===== src/rtl/cpu_ctrl_pkg.sv =====
// Shared encodings for the multicycle RV32I controller.
// States, opcodes, mux selects and ALU operation codes.
package cpu_ctrl_pkg;

    typedef enum logic [3:0] {
        FETCH,
        DECODE,
        MEMADR,
        MEMREAD,
        MEMWB,
        MEMWRITE,
        EXECUTER,
        EXECUTEI,
        LUI,
        ALUWB,
        JAL,
        JALR,
        JALR_WB,
        BRANCH
    } state_t;

    typedef enum logic [1:0] {
        ADD,
        SUB,
        FUNCT
    } alu_op_t;

    localparam logic [6:0] OP_LOAD   = 7'b0000011;
    localparam logic [6:0] OP_STORE  = 7'b0100011;
    localparam logic [6:0] OP_R      = 7'b0110011;
    localparam logic [6:0] OP_I      = 7'b0010011;
    localparam logic [6:0] OP_JAL    = 7'b1101111;
    localparam logic [6:0] OP_JALR   = 7'b1100111;
    localparam logic [6:0] OP_BRANCH = 7'b1100011;
    localparam logic [6:0] OP_LUI    = 7'b0110111;
    localparam logic [6:0] OP_AUIPC  = 7'b0010111;

    localparam logic [1:0] RES_ALUOUT = 2'd0;
    localparam logic [1:0] RES_DATA   = 2'd1;
    localparam logic [1:0] RES_ALURES = 2'd2;

    localparam logic [1:0] SRCA_PC    = 2'd0;
    localparam logic [1:0] SRCA_OLDPC = 2'd1;
    localparam logic [1:0] SRCA_REG   = 2'd2;
    localparam logic [1:0] SRCA_ZERO  = 2'd3;

    localparam logic [1:0] SRCB_REG  = 2'd0;
    localparam logic [1:0] SRCB_IMM  = 2'd1;
    localparam logic [1:0] SRCB_FOUR = 2'd2;

    localparam logic [2:0] IMM_I = 3'd0;
    localparam logic [2:0] IMM_S = 3'd1;
    localparam logic [2:0] IMM_B = 3'd2;
    localparam logic [2:0] IMM_J = 3'd3;
    localparam logic [2:0] IMM_U = 3'd4;

    localparam logic [3:0] ALU_ADD  = 4'd0;
    localparam logic [3:0] ALU_SUB  = 4'd1;
    localparam logic [3:0] ALU_SLL  = 4'd2;
    localparam logic [3:0] ALU_SLT  = 4'd3;
    localparam logic [3:0] ALU_SLTU = 4'd4;
    localparam logic [3:0] ALU_XOR  = 4'd5;
    localparam logic [3:0] ALU_SRL  = 4'd6;
    localparam logic [3:0] ALU_SRA  = 4'd7;
    localparam logic [3:0] ALU_OR   = 4'd8;
    localparam logic [3:0] ALU_AND  = 4'd9;

    // Immediate format implied by the opcode; I-type for anything else.
    function automatic logic [2:0] imm_sel(input logic [6:0] op);
        logic [2:0] s;
        s = IMM_I;
        case (op)
            OP_STORE:         s = IMM_S;
            OP_BRANCH:        s = IMM_B;
            OP_JAL:           s = IMM_J;
            OP_LUI, OP_AUIPC: s = IMM_U;
            default:          s = IMM_I;
        endcase
        return s;
    endfunction

endpackage


===== src/rtl/alu_decoder.sv =====
// ALU operation decoder for the multicycle controller.
// Maps the coarse alu_op plus IR fields onto an ALU code.
module alu_decoder
    import cpu_ctrl_pkg::*;
(
    input  alu_op_t    alu_op,
    input  logic [2:0] funct3,
    input  logic       funct7b5,
    input  logic       op5,
    output logic [3:0] alu_control
);

    // funct3 selects the operation; funct7b5 splits add/sub and srl/sra
    always_comb begin
        alu_control = ALU_ADD;
        case (alu_op)
            ADD: alu_control = ALU_ADD;
            SUB: alu_control = ALU_SUB;
            FUNCT: begin
                case (funct3)
                    3'b000:  alu_control = (op5 && funct7b5) ? ALU_SUB : ALU_ADD;
                    3'b001:  alu_control = ALU_SLL;
                    3'b010:  alu_control = ALU_SLT;
                    3'b011:  alu_control = ALU_SLTU;
                    3'b100:  alu_control = ALU_XOR;
                    3'b101:  alu_control = funct7b5 ? ALU_SRA : ALU_SRL;
                    3'b110:  alu_control = ALU_OR;
                    default: alu_control = ALU_AND;
                endcase
            end
            default: alu_control = ALU_ADD;
        endcase
    end

endmodule


===== src/rtl/control_fsm.sv =====
// Multicycle RV32I main controller.
// Sequences each instruction and drives all datapath selects and enables.
module control_fsm
    import cpu_ctrl_pkg::*;
(
    input  logic       clk,
    input  logic       rst,
    input  logic [6:0] op,
    input  logic [2:0] funct3,
    input  logic       funct7b5,
    input  logic       zero,
    input  logic       lt,
    input  logic       ltu,
    input  logic       mem_ready,
    output logic [1:0] result_sel,
    output logic [1:0] alu_src_a,
    output logic [1:0] alu_src_b,
    output logic       adr_src,
    output logic [2:0] imm_src,
    output logic [3:0] alu_control,
    output logic       ir_write,
    output logic       pc_write,
    output logic       reg_write,
    output logic       mem_write,
    output logic       illegal_instr
);

    state_t  state_q, state_d;
    alu_op_t alu_op;
    logic    taken;
    logic    ir_w, pc_w, reg_w, mem_w, ill_w;

    // State register
    always_ff @(posedge clk) begin
        if (rst) state_q <= FETCH;
        else     state_q <= state_d;
    end

    // Branch condition from ALU flags
    always_comb begin
        taken = 1'b0;
        case (funct3)
            3'b000:  taken = zero;
            3'b001:  taken = ~zero;
            3'b100:  taken = lt;
            3'b101:  taken = ~lt;
            3'b110:  taken = ltu;
            3'b111:  taken = ~ltu;
            default: taken = 1'b0;
        endcase
    end

    // Next state and datapath controls
    always_comb begin
        state_d    = state_q;
        result_sel = RES_ALUOUT;
        alu_src_a  = SRCA_PC;
        alu_src_b  = SRCB_REG;
        adr_src    = 1'b0;
        imm_src    = IMM_I;
        alu_op     = ADD;
        ir_w       = 1'b0;
        pc_w       = 1'b0;
        reg_w      = 1'b0;
        mem_w      = 1'b0;
        ill_w      = 1'b0;
        case (state_q)
            FETCH: begin
                alu_src_b  = SRCB_FOUR;
                result_sel = RES_ALURES;
                ir_w       = mem_ready;
                pc_w       = mem_ready;
                if (mem_ready) state_d = DECODE;
            end
            DECODE: begin
                alu_src_a = SRCA_OLDPC;
                alu_src_b = SRCB_IMM;
                imm_src   = imm_sel(op);
                case (op)
                    OP_LOAD, OP_STORE: state_d = MEMADR;
                    OP_R:              state_d = EXECUTER;
                    OP_I:              state_d = EXECUTEI;
                    OP_JAL:            state_d = JAL;
                    OP_JALR:           state_d = JALR;
                    OP_BRANCH:         state_d = BRANCH;
                    OP_LUI:            state_d = LUI;
                    OP_AUIPC:          state_d = ALUWB;
                    default: begin
                        ill_w   = 1'b1;
                        state_d = FETCH;
                    end
                endcase
            end
            MEMADR: begin
                alu_src_a = SRCA_REG;
                alu_src_b = SRCB_IMM;
                state_d   = op[5] ? MEMWRITE : MEMREAD;
            end
            MEMREAD: begin
                adr_src = 1'b1;
                if (mem_ready) state_d = MEMWB;
            end
            MEMWB: begin
                result_sel = RES_DATA;
                reg_w      = 1'b1;
                state_d    = FETCH;
            end
            MEMWRITE: begin
                adr_src = 1'b1;
                mem_w   = 1'b1;
                if (mem_ready) state_d = FETCH;
            end
            EXECUTER: begin
                alu_src_a = SRCA_REG;
                alu_op    = FUNCT;
                state_d   = ALUWB;
            end
            EXECUTEI: begin
                alu_src_a = SRCA_REG;
                alu_src_b = SRCB_IMM;
                alu_op    = FUNCT;
                state_d   = ALUWB;
            end
            LUI: begin
                alu_src_a = SRCA_ZERO;
                alu_src_b = SRCB_IMM;
                state_d   = ALUWB;
            end
            ALUWB: begin
                reg_w   = 1'b1;
                state_d = FETCH;
            end
            JAL: begin
                alu_src_a = SRCA_OLDPC;
                alu_src_b = SRCB_FOUR;
                pc_w      = 1'b1;
                state_d   = ALUWB;
            end
            JALR: begin
                alu_src_a  = SRCA_REG;
                alu_src_b  = SRCB_IMM;
                result_sel = RES_ALURES;
                pc_w       = 1'b1;
                state_d    = JALR_WB;
            end
            JALR_WB: begin
                alu_src_a  = SRCA_OLDPC;
                alu_src_b  = SRCB_FOUR;
                result_sel = RES_ALURES;
                reg_w      = 1'b1;
                state_d    = FETCH;
            end
            BRANCH: begin
                alu_src_a = SRCA_REG;
                alu_op    = SUB;
                pc_w      = taken;
                state_d   = FETCH;
            end
            default: state_d = FETCH;
        endcase
    end

    // Enables are forced low while reset is held, even mid-instruction
    assign ir_write      = ir_w  & ~rst;
    assign pc_write      = pc_w  & ~rst;
    assign reg_write     = reg_w & ~rst;
    assign mem_write     = mem_w & ~rst;
    assign illegal_instr = ill_w & ~rst;

    alu_decoder u_alu_decoder (
        .alu_op      (alu_op),
        .funct3      (funct3),
        .funct7b5    (funct7b5),
        .op5         (op[5]),
        .alu_control (alu_control)
    );

endmodule


===== config.mk =====
export PLATFORM = ihp-sg13g2
export DESIGN_NAME = control_fsm
export DESIGN_NICKNAME = d
export VERILOG_FILES = /design/src/rtl/cpu_ctrl_pkg.sv /design/src/rtl/alu_decoder.sv /design/src/rtl/control_fsm.sv
export SDC_FILE = /design/constraint.sdc
export NUM_CORES = 1
export LEC_CHECK = 0
export ABC_AREA = 1
export BUFFER_PORTS_ARGS = -buffer_cell sg13g2_buf_2
export CORE_AREA = 25 25 88 91
export DETAILED_ROUTE_END_ITERATION = 12
export DIE_AREA = 0 0 113 116
export PLACE_DENSITY = 0.58
export SLEW_MARGIN = 0
export SYNTH_ARGS = -nofsm -noshare
export SYNTH_HDL_FRONTEND = slang
export SYNTH_SLANG_ARGS = --single-unit

===== constraint.sdc =====
create_clock -name clk -period 2.2 [get_ports clk]
set_input_delay 0.44 -clock clk [delete_from_list [all_inputs] [get_ports clk]]
set_output_delay 0.44 -clock clk [all_outputs]
set_load 0.005 [all_outputs]

-- Yosys cells after proc, flatten, opt, wreduce, memory -nomap -nowiden
Index checks and enable logic that the tools add are counted.
- register bits: 4
- input bits: 17
- output and inout port bits: 19
- logic and storage cells: 85
- equality and inequality tests: 34
- mux-type cells: 24
- bitwise gates (word level): 9
- reduce and logical (&&, ||, !) cells: 17
- operator list (operator ; number):
    $pmux 4 s7 ; 2
    $pmux 4 s8 ; 1
    $eq 4x4->1 const B ; 6
    $eq 7x6->1 const B ; 3
    $eq 7x7->1 const B ; 3
    $eq 4x3->1 const B ; 4
    $eq 7x5->1 const B ; 2
    $eq 3x3->1 const B ; 4
    $mux 4 ; 3
    $pmux 2 s2 ; 3
    $pmux 3 s4 ; 1
    $reduce_or 3->1 ; 4
    $reduce_or 2->1 ; 5
    $reduce_or 5->1 ; 2
    $reduce_or 9->1 ; 1
    $eq 4x2->1 const B ; 2
    $mux 1 ; 8
    $pmux 4 s2 ; 1
    $eq 7x2->1 const B ; 1
    $eq 3x2->1 const B ; 2
    $mux 3 ; 2
    $ne 2x2->1 const B ; 3
    $pmux 1 s6 ; 1
    $pmux 2 s3 ; 1
    12 further kinds ; 19

-- Depth between registers and ports, before layout
Gate-level depths: netlist of the first run.
- depth in word-level cells: 5
- mapped depth: 8
- depth with buffers taken out: 8

-- Cells and area by module
A second synthesis of the first run with hierarchy kept.
- cells, all modules: 143
- area total of the unflattened synthesis: 1358.9 sq um
- by module, submodules not included (module ; instances ; cells each ; area each (sq um)):
    control_fsm ; 1 ; 121 ; 1166.6
    alu_decoder ; 1 ; 22 ; 192.3

-- Least setup slack after synthesis of the first run
Ideal clock, no wire load.
- kind: input -> output
- start: in op[4]
- end: out imm_src[0]
- arrival: 946 ps
- path slack: 814 ps
- cell stages on the path: 6
- cells stage by stage: inv_4 nand3_1 inv_4 nand2_2 a21oi_2 and3_1
- longest elaborated chain between the ends: 4
- ends and longest elaborated chain (item ; line ; source):
    start, declared ; control_fsm.sv:8 ; input logic [6:0] op,
    $eq 7x5->1 or $eq 7x6->1 (tied branches) ; cpu_ctrl_pkg.sv:72 ; case (op)
    $reduce_or 2->1 ; cpu_ctrl_pkg.sv:72 ;
    $pmux 3 s4 * ; cpu_ctrl_pkg.sv:72 ;
    $mux 3 * ; control_fsm.sv:67 ; case (state_q)
    end, declared ; control_fsm.sv:19 ; output logic [2:0] imm_src,
Mark *: on every way between the ends. The rest lies on a longest branch, timed or not.

-- Worst setup path after layout of the first run
- start: reg state_q[2]
- end: out imm_src[0]
- longest elaborated chain between the ends: 2
- ends and longest elaborated chain (item ; line ; source):
    start, declared ; control_fsm.sv:28 ; state_t state_q, state_d;
    start signal, assigned ; control_fsm.sv:36 ; else state_q <= state_d;
    $eq 4x1->1 ; control_fsm.sv:67 ;
    $mux 3 ; control_fsm.sv:67 ;
Every way passes these cells.

==> flow_summary.toml, run 1 <==
[outcome]
status = "finished, final reports clean"

[cells_and_area]
antenna_cells = 0
reg_top3 = "state_q x4"
largest_register = "state_q"
final_common_cell = "buf_2"
layout_common_cells = "38 x buf_2, 26 x nand2_1, 19 x inv_1"
area_delta_synth_final_pct = 26.3
finalNetCount = 199
largest_reg_flops = 4
drive_gt1_share_pct = 30.6
final_cells = 180

[sta]
max_freq_mhz = 599
fin_crit_sh_pct = 75.9
rsz0062_at_grt = "no"
setup_violations = 0
slew_headroom_pct = 84.8
worstMarginPinSlew_ps = 381
maxSlewViolCount = 0
skew_ps = 0.607
drv_fanout = 0
hold_violations = 0
tns_ps = 0
fin_crit_ps = 1670

[pwr]
p_clk_share_pct = 14.2
pwr-share-comb_pct = 46.5
internal-power_w = 0.000193
ir_worst_vdd_v = 0.00148
switchingPower_w = 0.000113
p_per_area_nw_per_um2 = 181
leakage_nw = 146
power_frac_seq_pct = 39.3
swShare_pct = 36.8

[clocking]
cts.htree.levels = 1
cts_hold_buf = 0
ctsResizeCount = 0
clock_latency_ps = 130
cts_setup_buffers = 0
path_clk_slew_ps = 30
cts_buffers = 3
clockBufferDepth = 2
cts_sinks = 4
cts_tree = "built"
cts-root-buf = "buf_2"

[die]
num_rows = 17
io_pins = 36
core-area_sq_um = 4010
dieArea_sq_um = 13100
fp.dieH_microns = 116
start_util_pct = 33.3
nWellTaps = 0
die_w_microns = 113

[drt]
wl_metal2_microns = 1880
drt_iter0_markers = 41
vias = 985
metal4_length_microns = 90
wl_per_cell_microns = 20.5
vias_per_cell = 5.47
finalWirelength_microns = 3690
wl_metal3_microns = 1720
firstDrtPassIters = 4
drc = 0
postRouteAntennaNets = 0

[grt]
antenna_found_initial = 0
grt_remaining_overflow = 0
grt_first_pass_wirelength_microns = 5820
grt_pass1_vias = 960
grt_max_degree = 8
grt.total_usage_pct = 3.86

[worst_setup_path]
worst_setup_path_start_kind = "register"
reg2reg_depth = 5
crit_type = "reg -> out"
arrival_ps = 1230
reg2reg_slack_ps = 1040
reg2reg_to = "state_q[1]$_SDFFE_PP0P_"
required_ps = 1760
end_kind = "primary output"
crit_fanout = 7
reg2reg_from = "state_q[2]$_SDFFE_PP0P_"

[placed_design]
dp_hpwl_microns = 3230
port_buffers = 35
gp_congestion = 0.523
post-place-cells = 177

[synthesis]
syn_area_per_cell_sq_um = 9.55
ys_types = 21
yosys.area.top_type = "dfrbpq_1"
postSynthCellCount = 140
synth_top_area_share_pct = 14.7
synth-seq-area-share_pct = 14.7
yosysWarnings = 1
syn_area_sq_um = 1340
synth.area.top_cells = "dfrbpq_1 15%, nand2_1 14%, nand3_1 11%"
synth.ff_latch_count = 4

[worst_hold_path]
min_path_cells = 2
min-delay-path-class = "reg -> reg"
hold_end = "state_q[1]$_SDFFE_PP0P_"
hp-start = "state_q[1]$_SDFFE_PP0P_"

[run]
cap_violations = 0
[cells by family (layout without fill, tap and decap cells)]
logic type | count (synthesis) | after routing | synth area share (%)
other | 1 | 4 | 0.543
flip-flops | 4 | 4 | 14.7
AND/OR/NAND/NOR | 82 | 82 | 52.1
AO/OA/AOI/OAI | 27 | 27 | 19.3
buffers and inverters | 26 | 63 | 13.4
[metrics by stage]
stage | power, W | hold slack [ps] | utilization, % | worst slack (ps) | cell area, sq um
global route | 0.000333 | 439 | 42.1 | 421 | 1690
CTS | 0.000311 | 410 | 42.1 | 512 | 1690
global placement | 0.000265 | 406 | 41.4 | 609 | 1660
finish | 0.000306 | 404 | 42.1 | 531 | 1690
detailed placement | 0.000266 | 399 | 41.4 | 573 | 1660
floorplan | 0.000205 | 355 | - | 814 | 1360
[critical path, stage by stage (launching register included)]
cell	delay (ps)
dfrbpq_1	250
nor2_2	130
nand3_1	350
a21oi_2	150
and3_1	140
buf_2	80
[layer usage]
| metal | global-route usage (%) | up-vias | part of all wire (%) |
|---|---|---|---|
| Metal4 | 0 | 0 | 2.4 |
| Metal3 | 6.24 | 21 | 47 |
| Metal1 | - | 535 | - |
| Metal2 | 9.49 | 429 | 51 |
| Metal5 | 0 | - | 0 |
[synthesized netlist by cell type, drive strengths merged]
cell type   n
nand2      31
inv        25
nor2       18
a21oi      16
nand3      16
nor3       10
o21ai      10
dfrbpq      4
nand2b      4
a22oi       1
and3        1
buf         1
nand4       1
nor2b       1
tiehi       1
[layout make-up]
type                    instances  area [sq um]
repair buffers                 35           318
fillers                       297          2320
flip-flops and latches          4           196
clock buffers                   3          27.2
multi-input cells             109           954
tie cells                       4          29.0
inverters                      25           165
[power by group through the flow]
stage / clock network (W) / logic [W] / registers (W)
after CTS: 0.0000451 / 0.000145 / 0.000121
final: 0.0000434 / 0.000142 / 0.000120
after global placement: 0 / 0.000144 / 0.000121
after floorplan: 0 / 0.0000862 / 0.000118
after detailed placement: 0 / 0.000144 / 0.000121
after global routing: 0.0000483 / 0.000164 / 0.000121
[worst max-delay path by stage]
stage / from / endpoint / slack, ps / cells after the start
after floorplan: op[4] / imm_src[0] / 810 / 6
after global placement: op[5] / imm_src[0] / 610 / 7
after detailed placement: op[5] / imm_src[0] / 570 / 7
after CTS: state_q[2]$_SDFFE_PP0P_ / imm_src[0] / 510 / 5
after global routing: state_q[2]$_SDFFE_PP0P_ / illegal_instr / 420 / 6
final: state_q[2]$_SDFFE_PP0P_ / imm_src[0] / 530 / 5
No activity file was read; power rests on OpenSTA's default activity.
==> run 2: changes to the inputs <==
Settings changed: ABC_AREA 1 to 0, PLACE_DENSITY 0.58 to 0.62.
Clock period 2.2 ns to 1.7 ns, I/O delays scaled along.
==> run 2 against run 1 <==
Sequential power is 37% higher. Critical path depth up 1. Via count is 2.8% higher. Cell count fell by 2.8%. Largest power group unchanged. Setup slack lost 310 ps. Die area unchanged. Combinational power is 120% higher. Clock-buffer cell count stayed put. Register-to-register slack worse by 520 ps.
==> flow_summary.toml, run 2 <==
[synthesis]
synth-seq-area-share_pct = 13.2
syn_area_per_cell_sq_um = 11.1
yosys-top-cells-count = "14 x o21ai_1, 12 x a21oi_1, 11 x nor2_1"
synth_top_flop_cell = "dfrbpq_1"
syn_area_sq_um = 1490
synth.ff_latch_count = 4
synth_top_area_share_pct = 13.2
ys_types = 30
synth.area.top_cells = "dfrbpq_1 13%, o21ai_1 8.5%, a21oi_1 7.3%"
postSynthCellCount = 134
yosys.area.top_type = "dfrbpq_1"
yosysMostFrequentCell = "o21ai_1"
yosysWarnings = 1

[pwr]
leakage_nw = 142
finalPower_w = 0.000532
ir_worst_vdd_v = 0.00209
p_per_area_nw_per_um2 = 295

[clocking]
cts.htree.levels = 1
path_clk_slew_ps = 30
clockBufferDepth = 2
cts_tree = "built"
ctsResizeCount = 0
cts-root-buf = "buf_2"
clock_latency_ps = 140
cts_sinks = 4
cts_setup_buffers = 0
cts_buffers = 3
cts_hold_buf = 0

[sta]
tns_ps = 0
fin_crit_ps = 1480
rsz0062_at_grt = "no"
setup_violations = 0
max_freq_mhz = 677
skew_ps = 1.10
hold_violations = 0
drv_fanout = 0
maxSlewViolCount = 0
slew_headroom_pct = 90.2
worstMarginPinSlew_ps = 247
fin_crit_sh_pct = 86.9

[grt]
grt_max_degree = 9
grt_remaining_overflow = 0
antenna_found_initial = 0
grt.total_usage_pct = 4.22
grt_pass1_vias = 1021
grt_first_pass_wirelength_microns = 6360

[cells_and_area]
layout_common_cells = "39 x buf_2, 14 x o21ai_1, 12 x a21oi_1"
finalNetCount = 194
reg_top3 = "state_q x4"
largest_register = "state_q"
final_common_cell = "buf_2"
area_delta_synth_final_pct = 21.4
drive_gt1_share_pct = 24.0
largest_reg_flops = 4
antenna_cells = 0

[drt]
drc = 0
firstDrtPassIters = 4
drt_iter0_markers = 52
postRouteAntennaNets = 0
finalWirelength_microns = 4040
vias = 1013
wl_per_cell_microns = 23.1
vias_per_cell = 5.79

[worst_hold_path]
min-delay-path-class = "reg -> reg"
min_path_cells = 2
hold_end = "state_q[0]$_SDFFE_PP0P_"
hp-start = "state_q[2]$_SDFFE_PP0P_"

[die]
die_w_microns = 113
start_util_pct = 37.1
fp.dieH_microns = 116
core-area_sq_um = 4010
dieArea_sq_um = 13100
nWellTaps = 0
io_pins = 36
num_rows = 17

[placed_design]
gp_congestion = 0.517
port_buffers = 35
dp_hpwl_microns = 3460

[worst_setup_path]
reg2reg_to = "state_q[0]$_SDFFE_PP0P_"
reg2reg_depth = 6
reg2reg_slack_ps = 520
end_kind = "primary output"
worst_setup_path_start_kind = "register"
crit_type = "reg -> out"
crit_fanout = 7
required_ps = 1360
reg2reg_from = "state_q[0]$_SDFFE_PP0P_"
arrival_ps = 1140

[run]
cap_violations = 0

[outcome]
status = "finished, final reports clean"
run 2: cell count changes after synthesis, moves of 5 or more:
cell and delta:
nand2_1 -17, inv_1 -11, nand3_1 -11, a221oi_1 +6
nor2b_1 +6, inv_4 -5, nand2_2 -5
run 2: cell families after synthesis:
| family | share of synthesized area [%] |
|---|---|
| AO/OA/AOI/OAI | 24.2 |
| XOR/XNOR | 5.86 |
| buffers and inverters | 10.7 |
| flip-flops | 13.2 |
| multiplexers | 3.66 |
| other | 0.488 |
| AND/OR/NAND/NOR | 41.9 |
run 2: critical path, cell delays in order (launching register included):
cell and delay [ps]:
dfrbpq_1 220, buf_1 150, nor2b_1 140, nand2_1 100, a21o_1 120, a221oi_1 150
buf_2 120
run 2: worst max-delay path by stage:
stage,startpoint,endpoint,slack [ps],cells past startpoint
2_1_floorplan,op[4],illegal_instr,530,5
3_3_place_gp,op[5],illegal_instr,280,6
3_5_place_dp,op[5],illegal_instr,260,6
4_1_cts,state_q[2]$_SDFFE_PP0P_,pc_write,220,6
5_1_grt,state_q[2]$_SDFFE_PP0P_,pc_write,120,6
6_report,state_q[2]$_SDFFE_PP0P_,pc_write,220,6
run 2: through the flow:
stage,hold WS (ps),area (sq um),worst slack (ps),instances,util [%]
after floorplan,407,1510,532,137,-
after global placement,426,1780,283,172,44.3
after detailed placement,436,1780,259,172,44.3
after CTS,446,1800,216,175,45.0
after global routing,483,1800,124,175,45.0
final,447,1800,223,175,45.0
run 2: metal layers:
metal	vias to the layer above	GRT usage (%)	wire length, microns
Metal1	550	-	-
Metal4	0	0	104
Metal3	21	6.35	1720
Metal5	-	0	0
Metal2	442	11.0	2220
run 2: where the power goes:
part / internal, W / switching [W] / total, W
logic: 0.000143 / 0.000167 / 0.000311
registers: 0.000148 / 0.0000158 / 0.000164
clock network: 0.0000344 / 0.0000231 / 0.0000576
run 2: final cells by class:
class / count / area, sq um
clock buffer: 3 / 27.2
fill: 275 / 2210
inverter: 8 / 43.5
multi-input combinational: 112 / 1120
sequential: 4 / 196
tie: 4 / 29.0
timing repair buffer: 44 / 385
==> run 3: changes to the inputs <==
Clock period 1.7 ns to 1.9 ns, I/O delays scaled along.
==> run 3 against run 2 <==
Register-to-register slack better by 250 ps. Clock-buffer cell count is the same. Utilization barely moved. Critical endpoint unchanged. Largest power group unchanged.
==> flow_summary.toml, run 3 (synthesis gave the netlist of run 2 again) <==
[sta]
worstMarginPinSlew_ps = 234
slew_headroom_pct = 90.7
max_freq_mhz = 646
maxSlewViolCount = 0
fin_crit_sh_pct = 81.5
tns_ps = 0
skew_ps = 0.448
drv_fanout = 0
hold_violations = 0
setup_violations = 0
fin_crit_ps = 1550
rsz0062_at_grt = "no"
timing.final.ws_setup_ps = 352

[grt]
use_metal4_pct = 0
grt_remaining_overflow = 0
grtUsagemetal3_pct = 6.41
grt_pass1_vias = 1024
busiest_layer = "Metal2"
grtUsagemetal2_pct = 11.0
grt_first_pass_wirelength_microns = 6340
antenna_found_initial = 0
grt.total_usage_pct = 4.23
grt_max_degree = 9

[drt]
wl_per_cell_microns = 22.9
firstDrtPassIters = 4
vias = 1020
finalWirelength_microns = 4000
vias_per_cell = 5.83
drt_iter0_markers = 41
drc = 0
postRouteAntennaNets = 0

[worst_setup_path]
end_kind = "primary output"
crit_fanout = 8
crit_type = "reg -> out"
reg2reg_slack_ps = 770
worst_setup_path_start_kind = "register"
reg2reg_from = "state_q[0]$_SDFFE_PP0P_"
reg2reg_depth = 6
arrival_ps = 1170
reg2reg_to = "state_q[0]$_SDFFE_PP0P_"
required_ps = 1520

[die]
io_pins = 36
fp.dieH_microns = 116
start_util_pct = 37.1
core-area_sq_um = 4010
num_rows = 17
dieArea_sq_um = 13100
die_w_microns = 113
nWellTaps = 0

[clocking]
cts_tree = "built"
cts.htree.levels = 1
clockBufferDepth = 2
cts_buffers = 3
cts_setup_buffers = 0
cts_sinks = 4
cts_hold_buf = 0
path_clk_slew_ps = 30
clock_latency_ps = 140
ctsResizeCount = 0
cts-root-buf = "buf_2"

[worst_hold_path]
min_path_cells = 2
min-delay-path-class = "reg -> reg"
hold_end = "state_q[0]$_SDFFE_PP0P_"
hp-start = "state_q[2]$_SDFFE_PP0P_"

[placed_design]
port_buffers = 35
gp_congestion = 0.521
pre_cts_ws_ps = 387
dp_hpwl_microns = 3410

[cells_and_area]
area_delta_synth_final_pct = 21.2
antenna_cells = 0
final_common_cell = "buf_2"
seqCellArea_sq_um = 196
finalNetCount = 194
largest_reg_flops = 4
largest_register = "state_q"
multi_input_area_sq_um = 1120
layout_common_cells = "38 x buf_2, 14 x o21ai_1, 12 x a21oi_1"
drive_gt1_share_pct = 23.4
reg_top3 = "state_q x4"
num-fill-cells = 282

[pwr]
p_per_area_nw_per_um2 = 263
leakage_nw = 141
ir_worst_vdd_v = 0.00160

[run]
cap_violations = 0

[outcome]
status = "finished, final reports clean"
run 3: cell count changes in the layout (fill, tap and decap cells not counted):
cell   before  now
buf_1       8    9
buf_2      39   38
run 3: worst max path at each step:
stage	start	end	slack, ps	cells after the start
after floorplan	op[4]	illegal_instr	650	5
after global placement	op[5]	illegal_instr	400	6
after detailed placement	op[5]	illegal_instr	390	6
after CTS	state_q[3]$_SDFFE_PP0P_	pc_write	340	6
after global routing	state_q[3]$_SDFFE_PP0P_	pc_write	230	6
final	state_q[3]$_SDFFE_PP0P_	pc_write	350	6
run 3: worst max-delay path, cell delays in order (launching register included):
cell,delay [ps]
dfrbpq_1,250
buf_1,170
nor2_1,140
nand2_1,90
a21o_1,120
a221oi_1,140
buf_2,120
run 3: cell type report:
class                      count  area share (%)
multi-input combinational    112            62.3
timing repair buffer          44            21.2
sequential                     4            10.9
inverter                       8            2.42
tie                            4            1.61
clock buffer                   3            1.51
run 3: routing by layer:
layer	wire, microns	vias to the layer above	share of wire [%]
Metal1	-	553	-
Metal2	2250	461	56
Metal3	1730	6	43
Metal4	23	0	0.57
Metal5	0	-	0
run 3: report_power, final:
part | switching [W] | internal, W
sequential | 0.0000124 | 0.000133
clock | 0.0000202 | 0.0000307
combinational | 0.000150 | 0.000128
total | 0.000182 | 0.000291
run 3: per-stage QoR:
stage          utilization, %  hold slack, ps  total power, W  instances  area, sq um
2_1_floorplan               -             407        0.000347        137         1510
3_3_place_gp             44.3             409        0.000420        172         1770
3_5_place_dp             44.3             411        0.000425        172         1770
4_1_cts                  44.9             420        0.000476        175         1800
5_1_grt                  44.9             481        0.000517        175         1800
6_report                 44.9             416        0.000473        175         1800
